`src/rtl/secuenciador_comparador.sv`:
```
// Scan controller: walks the product bank through one shared date comparator
// and tallies vigente / vencido / no-valido results for a captured reference.
module secuenciador_comparador #(
  parameter int N_PROD = 8,
  parameter int AW     = 3
) (
  input  logic          clk,
  input  logic          reset,
  input  logic          inicio,
  input  logic [4:0]    diaRef_in,
  input  logic [3:0]    mesRef_in,
  output logic [AW-1:0] direccion,
  input  logic [4:0]    dia_reg,
  input  logic [3:0]    mes_reg,
  output logic [4:0]    dia,
  output logic [3:0]    mes,
  output logic [4:0]    diaRef,
  output logic [3:0]    mesRef,
  input  logic [1:0]    V,
  output logic          ocupado,
  output logic          listo,
  output logic [AW:0]   cnt_vigente,
  output logic [AW:0]   cnt_vencido,
  output logic [AW:0]   cnt_invalido,
  output logic          hay_vencido,
  output logic [AW-1:0] primer_vencido
);

  typedef enum logic [1:0] {
    IDLE,
    LEER,
    COMPARAR,
    FIN
  } state_t;

  localparam logic [AW-1:0] LAST = AW'(N_PROD - 1);
  localparam logic [AW:0]   ONE  = (AW+1)'(1);

  state_t        state_q, state_d;
  logic [AW-1:0] idx_q, idx_d;
  logic [AW-1:0] dir_q, dir_d;
  logic [4:0]    dref_q, dref_d;
  logic [3:0]    mref_q, mref_d;
  logic [AW:0]   vig_q, vig_d;
  logic [AW:0]   ven_q, ven_d;
  logic [AW:0]   inv_q, inv_d;
  logic          hay_q, hay_d;
  logic [AW-1:0] pri_q, pri_d;
  logic          ocup_q, ocup_d;
  logic          listo_q, listo_d;

  always_comb begin
    state_d = state_q;
    idx_d   = idx_q;
    dir_d   = dir_q;
    dref_d  = dref_q;
    mref_d  = mref_q;
    vig_d   = vig_q;
    ven_d   = ven_q;
    inv_d   = inv_q;
    hay_d   = hay_q;
    pri_d   = pri_q;
    ocup_d  = ocup_q;
    listo_d = 1'b0;
    unique case (state_q)
      IDLE: begin
        if (inicio) begin
          state_d = LEER;
          dref_d  = diaRef_in;
          mref_d  = mesRef_in;
          vig_d   = '0;
          ven_d   = '0;
          inv_d   = '0;
          hay_d   = 1'b0;
          pri_d   = '0;
          idx_d   = '0;
          dir_d   = '0;
          ocup_d  = 1'b1;
        end
      end
      LEER: begin
        state_d = COMPARAR;
      end
      COMPARAR: begin
        unique case (1'b1)
          (V == 2'b00): vig_d = vig_q + ONE;
          (V == 2'b01): begin
            ven_d = ven_q + ONE;
            if (!hay_q) begin
              hay_d = 1'b1;
              pri_d = idx_q;
            end
          end
          default: inv_d = inv_q + ONE;
        endcase
        if (idx_q == LAST) begin
          state_d = FIN;
          listo_d = 1'b1;
        end else begin
          // Address for the next entry is presented during LEER.
          idx_d   = idx_q + AW'(1);
          dir_d   = idx_q + AW'(1);
          state_d = LEER;
        end
      end
      FIN: begin
        state_d = IDLE;
        ocup_d  = 1'b0;
      end
      default: state_d = IDLE;
    endcase
  end

  always_ff @(posedge clk) begin
    if (reset) begin
      state_q <= IDLE;
      idx_q   <= '0;
      dir_q   <= '0;
      dref_q  <= '0;
      mref_q  <= '0;
      vig_q   <= '0;
      ven_q   <= '0;
      inv_q   <= '0;
      hay_q   <= 1'b0;
      pri_q   <= '0;
      ocup_q  <= 1'b0;
      listo_q <= 1'b0;
    end else begin
      state_q <= state_d;
      idx_q   <= idx_d;
      dir_q   <= dir_d;
      dref_q  <= dref_d;
      mref_q  <= mref_d;
      vig_q   <= vig_d;
      ven_q   <= ven_d;
      inv_q   <= inv_d;
      hay_q   <= hay_d;
      pri_q   <= pri_d;
      ocup_q  <= ocup_d;
      listo_q <= listo_d;
    end
  end

  assign dia            = (state_q == COMPARAR) ? dia_reg : '0;
  assign mes            = (state_q == COMPARAR) ? mes_reg : '0;
  assign direccion      = dir_q;
  assign diaRef         = dref_q;
  assign mesRef         = mref_q;
  assign ocupado        = ocup_q;
  assign listo          = listo_q;
  assign cnt_vigente    = vig_q;
  assign cnt_vencido    = ven_q;
  assign cnt_invalido   = inv_q;
  assign hay_vencido    = hay_q;
  assign primer_vencido = pri_q;

endmodule

```
`config.mk`:
```
export PLATFORM = ihp-sg13g2
export DESIGN_NAME = secuenciador_comparador
export DESIGN_NICKNAME = d
export VERILOG_FILES = /design/src/rtl/secuenciador_comparador.sv
export SDC_FILE = /design/constraint.sdc
export NUM_CORES = 1
export LEC_CHECK = 0
export BUFFER_PORTS_ARGS = -buffer_cell sg13g2_buf_2
export CAP_MARGIN = 20
export CORE_AREA = 20 20 103 106
export CTS_CLUSTER_DIAMETER = 150
export DETAILED_ROUTE_END_ITERATION = 8
export DIE_AREA = 0 0 123 126
export HOLD_SLACK_MARGIN = 0.08
export PLACE_DENSITY = 0.74
export REMOVE_ABC_BUFFERS = 1
export SLEW_MARGIN = 20
export SYNTH_ARGS = -nofsm -noshare
export SYNTH_HDL_FRONTEND = slang
export SYNTH_SLANG_ARGS = --single-unit
export TNS_END_PERCENT = 50
```
`constraint.sdc`:
```
create_clock -name clk -period 0.9 [get_ports clk]
set_input_delay 0.18 -clock clk [delete_from_list [all_inputs] [get_ports clk]]
set_output_delay 0.18 -clock clk [all_outputs]
set_load 0.005 [all_outputs]
```
==> impl_metrics.yaml, run 1 <==
routing:
  vias_per_cell: 5.014
  antenna_left: 0
  wire_per_inst_um: 21.69
  first_pass_iters: 4
  drt_iter0_drc: 108
  routed_wl_um: 6354
  drcViolationCount: 0
  vias: 1469
final_layout:
  area_growth_pct: 33.70
  diodes: 0
  final_area_um2: 4010
  final_nets: 318
  n_fill_cell: 400
  drive_gt1_frac: 0.3447
yosys:
  synth_cell_types: 29
  seq_area_frac_synth: 0.5227
  synth.most_common_cell: "dfrbpq_1"
  ys_ff_latch: 32
  avgSynthCellArea_um2: 16.76
  synth-main-ff-cell: "dfrbpq_1"
  synth_top_area_frac: 0.5227
  synthTopCellsByCount: "32 x dfrbpq_1, 29 x nand2_1, 28 x a21oi_1"
  synth_area_um2: 2999
  ys_warn_count: 1
  synth.area.top_cells: "dfrbpq_1 52%, a21oi_1 8.5%, nand2_1 7.0%"
  yosysTopAreaCell: "dfrbpq_1"
  synthCells: 179
clock_network:
  path_clk_slew_ps: 40
  numCtsBuffers: 9
  clock_latency_ps: 220
  cts_sinks: 32
  h-tree-depth: 3
  cts_tree: "done"
  clockBufferDepth: 2
  clockRootBuffer: "buf_4"
worst_setup_path:
  startpoint: "state_q[1]"
  cp_max_fo: 5
  arrival_ps: 800
  required_ps: 720
  critical_path.endpoint_type: "primary output"
  crit_path_start_kind: "flop"
  reg2reg_from: "state_q[1]"
  worstSetupPathType: "reg2out"
hold_path:
  min-delay-start: "mesRef_in[1]"
  hp-class: "in2reg"
global_route:
  overflow: 0
  antenna_found_initial: 0
  grt_max_degree: 9
  grt_pass1_wl_um: 9712
  grt_use_total: 0.05783
  grt_pass1_vias: 1492
timing:
  clock_skew_ps: 2.741
  tightest_slew_ps: 150.8
  rsz0062_at_grt: "yes"
  period_share: 1.085
  drv_fanout: 0
  finalHoldViolations: 0
  drv_slew: 0
  setup_viol: 31
  max_freq_ghz: 1.024
  relSlewSlack: 0.9399
  period_needed_ps: 976.3
  setup_ws_ps: -76.25
die:
  die_w_um: 123
  die_h_um: 126
  boundaryPins: 62
  core.rowCount: 22
  dieArea_um2: 15500
  tap-cell-count: 0
  core_area_um2: 6866
  initial_core_util: 0.4368
power_and_ir_drop:
  power.density_nw_per_um2: 731.1
  max-vdd-ir-drop_v: 0.007188
  leakage_nw: 195.5
  p_total_mw: 2.932
outcome:
  failed_checks: "setup timing"
  outcome: "complete, but fails checks"
flow_run:
  maxCapViolations: 0
placement:
  dpl_cell_area_um2: 3779
  io_buffer_count: 61
  dp_hpwl_um: 5106
  place.gp.congestion: 0.5129
-- kinds of logic after synthesis --
kind of cell | Yosys count | synth area share
muxes | 1 | 0.006655
DFF | 32 | 0.5227
and+or+nand+nor | 89 | 0.2698
xor gates and xnor gates | 3 | 0.01452
other | 1 | 0.002420
AOI/OAI and AO/OA | 39 | 0.1222
buffers and inverters | 14 | 0.06171
-- critical path: stages, from the launching register on --
cell and delay, ps:
dfrbpq_2 180, nor2b_2 120, buf_2 110, and2_1 90, buf_2 80
-- where the power goes --
| group | switching [mW] | internal [mW] |
|---|---|---|
| clock | 0.331 | 0.365 |
| combinational | 0.130 | 0.119 |
| sequential | 0.0168 | 1.97 |
-- final timing paths --
| path | slack (ps) | end | cells past startpoint |
|---|---|---|---|
| setup / recovery | -80 | mes[1] | 4 |
| hold / removal | 130 | mesRef[1] | 3 |
| setup reg to reg | -70 | cnt_vencido[2] | 6 |
| hold reg to reg | 290 | mesRef[0] | 2 |
-- registers in the layout (all words and copies together), names as in the netlist --
| signal | flops |
|---|---|
| mesRef | 4 |
| direccion | 3 |
| ocupado | 1 |
| hay_vencido | 1 |
| cnt_vencido | 4 |
| diaRef | 5 |
| state_q | 2 |
| listo | 1 |
| primer_vencido | 3 |
| cnt_invalido | 4 |
| cnt_vigente | 4 |
-- layout make-up --
class,instances,area [um2],share of cell area
tie,32,232.2,0.05792
clock buffer,9,130.6,0.03258
timing repair buffer,82,776.6,0.1937
multi-input combinational,132,1266,0.3158
sequential,32,1571,0.3919
inverter,6,32.66,0.008145
-- through the flow --
step                instances  hold slack (ps)    util  TNS [ps]  setup WS [ps]
finish                    293            125.3  0.5840     -1105         -76.25
global route              293            110.1  0.5840     -3248         -156.1
CTS                       292            117.3  0.5772     -1128         -75.09
detailed placement        279            288.7  0.5505    -23.74         -23.74
global placement          279            285.6  0.5505         0          22.44
floorplan                 202            232.7       -    -84.13         -46.10
-- placed cells by master, fill, tap and decap left out, types with 3 or more instances in the layout --
master,n
nor3_1,5
a21oi_1,25
or3_1,3
nand4_1,6
o21ai_1,6
xor2_1,3
buf_1,9
nor2_1,7
a22oi_1,3
a21oi_2,3
tiehi,32
nor2_2,4
buf_8,3
nand3_1,6
inv_1,6
nor3_2,3
buf_2,69
dfrbpq_1,30
and2_1,13
or2_1,3
nand2_1,28
buf_4,10
-- metal layers --
layer / share of wire / wire length (um) / GRT usage
Metal5: 0 / 0 / 0
Metal4: 0.0096 / 61 / 0
Metal3: 0.36 / 2269 / 0.07296
Metal2: 0.63 / 4023 / 0.1730
-- timing repair --
| item | 4_1_cts | 5_1_grt |
|---|---|---|
| setup buffers | 4 | 1 |
| cloned | 0 | 0 |
| hold buffers | 0 | 0 |
| pin swaps | 13 | 7 |
| gates resized for setup | 9 | 6 |
| endpoints found under the setup margin | 14 | 39 |
Power figures use the tool's default switching activity.
==> run 2: changes to the inputs <==
--- a/config.mk
+++ b/config.mk
@@ -5,14 +5,12 @@
 export SDC_FILE = /design/constraint.sdc
 export NUM_CORES = 1
 export LEC_CHECK = 0
-export BUFFER_PORTS_ARGS = -buffer_cell sg13g2_buf_2
-export CAP_MARGIN = 20
 export CORE_AREA = 20 20 103 106
 export CTS_CLUSTER_DIAMETER = 150
 export DETAILED_ROUTE_END_ITERATION = 8
 export DIE_AREA = 0 0 123 126
-export HOLD_SLACK_MARGIN = 0.08
-export PLACE_DENSITY = 0.74
+export DONT_BUFFER_PORTS = 1
+export HOLD_SLACK_MARGIN = 0.12
 export REMOVE_ABC_BUFFERS = 1
 export SLEW_MARGIN = 20
 export SYNTH_ARGS = -nofsm -noshare
==> run 2 against run 1 <==
  * The flow still finishes with violations (setup timing)
  * Non-clock buffer count shrank 63
  * First-iteration DRC count shrank 46%
  * Sequential share of layout area up 4.9 points
  * Cell count is 22% lower
  * Register-to-register slack improved by 20 ps
  * Global-route usage down 0.49 points
  * Maximum frequency increased by 1.4%
  * Clock skew fell by 1.1 ps
  * Hold slack lost 120 ps
  * Largest power group unchanged
  * Critical endpoint is now mes[2]
  * Power decreased by 2.6%
  * Flip-flop and latch count unchanged
==> impl_metrics.yaml, run 2 (same netlist as run 1, synthesis figures left out) <==
routing:
  wl_metal2_um: 3455
  first_pass_iters: 4
  vias_per_cell: 5.517
  antenna_left: 0
  vias: 1269
  routed_wl_um: 5632
  wl_metal3_um: 2146
  wire_per_inst_um: 24.49
  drt_iter0_drc: 58
  drcViolationCount: 0
  dr_wl_metal4_um: 29
clock_network:
  cts_tree: "done"
  path_clk_slew_ps: 40
  clockRootBuffer: "buf_4"
  numCtsBuffers: 9
  cts_sinks: 32
  clockBufferDepth: 2
  clock_latency_ps: 220
  h-tree-depth: 3
worst_setup_path:
  critPathMaxStageDelay_ps: 190
  crit_path_start_kind: "flop"
  cp_max_fo: 8
  rrSetupSlack_ps: -50
  rr_worst_depth: 8
  crit_chain: "nor2b_2 -> buf_8 -> buf_16 -> and2_2"
  required_ps: 720
  arrival_ps: 780
  worstSetupPathType: "reg2out"
  critical_path.endpoint_type: "primary output"
  slowest_stage: "dfrbpq_2"
global_route:
  grt_pass1_vias: 1305
  grt_max_degree: 28
  grt_pass1_wl_um: 8740
  overflow: 0
  antenna_found_initial: 0
  grt_use_total: 0.05297
outcome:
  outcome: "complete, but fails checks"
  failed_checks: "setup timing"
final_layout:
  diodes: 0
  largest_register_ffs: 5
  final_nets: 255
  final_common_cell: "tiehi"
  fin_util: 0.5190
  area_growth_pct: 18.81
  drive_gt1_frac: 0.2217
  layout_common_cells: "32 x tiehi, 30 x dfrbpq_1, 21 x nand2_1"
timing:
  drv_slew: 0
  setup_ws_ps: -63.18
  finalHoldViolations: 0
  clock_skew_ps: 1.688
  max_freq_ghz: 1.038
  period_needed_ps: 963.2
  tightest_slew_ps: 167.5
  rsz0062_at_grt: "yes"
  period_share: 1.070
  fin_hold_ws_ps: 9.851
  setup_viol: 30
  drv_fanout: 0
  relSlewSlack: 0.9332
placement:
  place.gp.congestion: 0.5100
  dp_hpwl_um: 4385
  io_buffer_count: 0
  dp_slack_ps: -1.835
die:
  tap-cell-count: 0
  core_area_um2: 6866
  die_w_um: 123
  core.rowCount: 22
  dieArea_um2: 15500
  boundaryPins: 62
  initial_core_util: 0.4368
  die_h_um: 126
power_and_ir_drop:
  power.density_nw_per_um2: 801.6
  leakage_nw: 220.5
  max-vdd-ir-drop_v: 0.003842
  p_total_mw: 2.857
flow_run:
  maxCapViolations: 0
hold_path:
  hp-class: "in2reg"
  min_path_cells: 1
## run 2: what timing repair did
action	CTS	global route
setup buffers	4	3
gates resized for setup	5	25
gates cloned	0	0
setup endpoints to repair	13	38
endpoints found under the hold margin	26	26
pin swaps	8	25
## run 2: power by group
group,switching (mW),internal (mW),total [mW]
clock,0.306,0.364,0.670
combinational,0.105,0.0892,0.194
sequential,0.0218,1.97,1.99
total,0.432,2.42,2.86
## run 2: layout make-up
class	count	area, um2
Sequential cell	32	1571
Tie cell	32	232.2
Inverter	6	32.66
Clock buffer	9	130.6
Timing Repair Buffer	19	279.4
Multi-Input combinational cell	132	1317
Fill cell	406	3302
## run 2: final timing paths
path / from / endpoint
max: state_q[1] / mes[2]
min: reset / diaRef[4]
max reg2reg: state_q[1] / hay_vencido
min reg2reg: state_q[0] / state_q[0]
## run 2: layer usage
layer	global-route usage	part of all wire
Metal4	0	0.0051
Metal2	0.1500	0.61
Metal3	0.07296	0.38
Metal5	0	0
## run 2: per-stage QoR
| step | cells | area [um2] | TNS, ps |
|---|---|---|---|
| 6_report | 230 | 3563 | -1118 |
| 5_1_grt | 230 | 3563 | -2834 |
| 4_1_cts | 227 | 3411 | -597.4 |
| 3_5_place_dp | 214 | 3219 | -2.049 |
| 3_3_place_gp | 214 | 3219 | 0 |
| 2_1_floorplan | 202 | 3072 | -84.13 |
## run 2: critical path: cells and delay by family, from the launching register on
| kind | cells | cell delay (ps) |
|---|---|---|
| AND/OR/NAND/NOR | 2 | 220 |
| flip-flops | 1 | 190 |
| buffers and inverters | 2 | 160 |
==> run 3: changes to the inputs <==
--- a/config.mk
+++ b/config.mk
@@ -5,10 +5,11 @@
 export SDC_FILE = /design/constraint.sdc
 export NUM_CORES = 1
 export LEC_CHECK = 0
-export CORE_AREA = 20 20 103 106
+export ABC_AREA = 1
+export CORE_AREA = 20 20 102 105
 export CTS_CLUSTER_DIAMETER = 150
 export DETAILED_ROUTE_END_ITERATION = 8
-export DIE_AREA = 0 0 123 126
+export DIE_AREA = 0 0 122 125
 export DONT_BUFFER_PORTS = 1
 export HOLD_SLACK_MARGIN = 0.12
 export REMOVE_ABC_BUFFERS = 1
==> run 3 against run 2 <==
  * The run still ends with setup timing unresolved
  * Die area down 1.6%
  * Maximum frequency increased by 5.2%
  * Worst setup slack better by 48 ps
  * Via count up 7.3%
  * Combinational power grew 43%
  * Largest cell class unchanged
  * Largest power group unchanged
==> impl_metrics.yaml, run 3 <==
die:
  core.rowCount: 21
  die_w_um: 122
  die_h_um: 125
  initial_core_util: 0.4454
  core_area_um2: 6477
  dieArea_um2: 15250
  boundaryPins: 62
  tap-cell-count: 0
final_layout:
  final_nets: 292
  largest_register_ffs: 5
  n_fill_cell: 349
  area_growth_pct: 33.08
  diodes: 0
  final_common_cell: "tiehi"
  fin_util: 0.5927
  drive_gt1_frac: 0.2172
  layout_common_cells: "32 x tiehi, 30 x dfrbpq_1, 25 x nand2_1, 25 x a21oi_1, 20 x inv_1"
timing:
  relSlewSlack: 0.9301
  drv_fanout: 0
  fin_hold_ws_ps: 214.2
  setup_viol: 15
  drv_slew: 0
  max_freq_ghz: 1.092
  setup_ws_ps: -15.56
  period_needed_ps: 915.6
  period_share: 1.017
  clock_skew_ps: 3.457
  tightest_slew_ps: 175.2
  finalHoldViolations: 0
  rsz0062_at_grt: "yes"
worst_setup_path:
  worstSetupPathType: "reg2reg"
  slowest_stage: "dfrbpq_2"
  reg2reg_from: "state_q[1]"
  crit_chain: "buf_8 -> inv_8 -> nand3_1 -> buf_2 -> nand2_2 -> nand2_2 -> nand2b_1 -> nor2b_1"
  cp_max_fo: 5
  r2r-end: "primer_vencido[2]"
  rr_worst_depth: 8
  crit_path_start_kind: "flop"
  path_common_cell: "nand2_2"
  arrival_ps: 1020
  required_ps: 1000
  critical_path.endpoint_type: "flop"
  critPathMaxStageDelay_ps: 200
  startpoint: "state_q[1]"
  rrSetupSlack_ps: -20
clock_network:
  clock_latency_ps: 220
  numCtsBuffers: 9
  clockRootBuffer: "buf_4"
  clockBufferDepth: 2
  h-tree-depth: 3
  cts_tree: "done"
  path_clk_slew_ps: 40
  cts_sinks: 32
yosys:
  synth-main-ff-cell: "dfrbpq_1"
  yosysTopAreaCell: "dfrbpq_1"
  synthTopCellsByCount: "32 x dfrbpq_1, 32 x nand2_1, 29 x a21oi_1"
  seq_area_frac_synth: 0.5434
  synth_area_um2: 2885
  avgSynthCellArea_um2: 14.95
  synth_top_area_frac: 0.5434
  ys_warn_count: 1
  synth_cell_types: 21
  ys_ff_latch: 32
  synthCells: 193
  synth.area.top_cells: "dfrbpq_1 54%, a21oi_1 9.1%, nand2_1 8.1%"
routing:
  vias_per_cell: 5.101
  maxUsedRoutingLayer: "Metal4"
  vias: 1362
  drcViolationCount: 0
  antenna_left: 0
  dr_wl_metal4_um: 100
  routed_wl_um: 5949
  wl_metal2_um: 2956
  drt_iter0_drc: 52
  wire_per_inst_um: 22.28
  wl_metal3_um: 2892
  first_pass_iters: 4
global_route:
  overflow: 0
  grt_pass1_vias: 1360
  grt_use_total: 0.05397
  antenna_found_initial: 0
  grt_pass1_wl_um: 8704
  grt_max_degree: 12
flow_run:
  maxCapViolations: 0
placement:
  place.gp.congestion: 0.5048
  io_buffer_count: 0
  dp_slack_ps: 6.489
  dp_hpwl_um: 4262
hold_path:
  min-delay-start: "V[1]"
  hp-class: "in2reg"
  whs_endpoint: "cnt_invalido[0]"
  min_path_cells: 4
power_and_ir_drop:
  max-vdd-ir-drop_v: 0.009276
  power.density_nw_per_um2: 779.2
  leakage_nw: 186.4
outcome:
  failed_checks: "setup timing"
  outcome: "complete, but fails checks"
==> run 3: cell count changes in the layout (fill, tap and decap cells not counted), moves of 5 or more <==
cell | before | now
and2_1 | 12 | 0
inv_1 | 6 | 20
nand4_1 | 6 | 0
nor2b_2 | 2 | 9
dlygate4sd3_1 | 0 | 12
o21ai_1 | 6 | 14
a21oi_1 | 20 | 25
nand3_1 | 6 | 14
==> run 3: layout make-up <==
type,count,area (um2),area share
Multi-Input combinational cell,131,1223,0.3185
Timing Repair Buffer,40,537.1,0.1399
Tie cell,32,232.2,0.06049
Clock buffer,9,130.6,0.03403
Sequential cell,32,1571,0.4093
Inverter,23,145.2,0.03781
==> run 3: repair_timing <==
item,4_1_cts,5_1_grt
pin swaps,0,4
resized for setup,23,23
hold buffers,11,1
endpoints found under the setup margin,16,38
hold endpoints to repair,20,5
setup buffers,8,4
==> run 3: logic make-up (layout without fill, tap and decap cells) <==
logic type,Yosys count,in the layout,share of synthesized area
compound gates,44,44,0.1396
xor+xnor,1,1,0.005031
buf+inv,29,72,0.06289
flops,32,32,0.5434
other cells,1,32,0.002516
simple gates,86,86,0.2465
==> run 3: layer usage <==
metal | vias up | global-route usage
Metal5 | - | 0
Metal4 | 0 | 0.0003039
Metal3 | 18 | 0.09104
Metal2 | 581 | 0.1279
Metal1 | 763 | -
==> run 3: how the worst max path moves through the flow <==
stage | to | slack [ps] | cells past startpoint
2_1_floorplan | direccion[1] | -420 | 5
3_3_place_gp | direccion[1] | 10 | 7
3_5_place_dp | direccion[1] | 6 | 7
4_1_cts | direccion[1] | -20 | 8
5_1_grt | primer_vencido[0] | -90 | 8
6_report | primer_vencido[2] | -20 | 8
==> run 3: worst max-delay path, delay by kind of cell (launching register included) <==
kind,cells,cell delay [ps]
buf+inv,3,230
flops,1,200
simple gates,5,360
==> run 3: through the flow <==
step	cells	instance area (um2)	TNS [ps]	power, mW
after floorplan	218	3061	-5571	2.169
after global placement	234	3199	0	2.231
after detailed placement	234	3199	0	2.235
after CTS	262	3703	-189.3	2.996
after global routing	267	3839	-1637	3.103
final	267	3839	-139.0	2.992
==> run 3: power by group <==
| part | internal [mW] | switching [mW] | total (mW) |
|---|---|---|---|
| clock | 0.364 | 0.315 | 0.680 |
| combinational | 0.142 | 0.135 | 0.277 |
| sequential | 2.00 | 0.0357 | 2.04 |
| total | 2.51 | 0.485 | 2.99 |
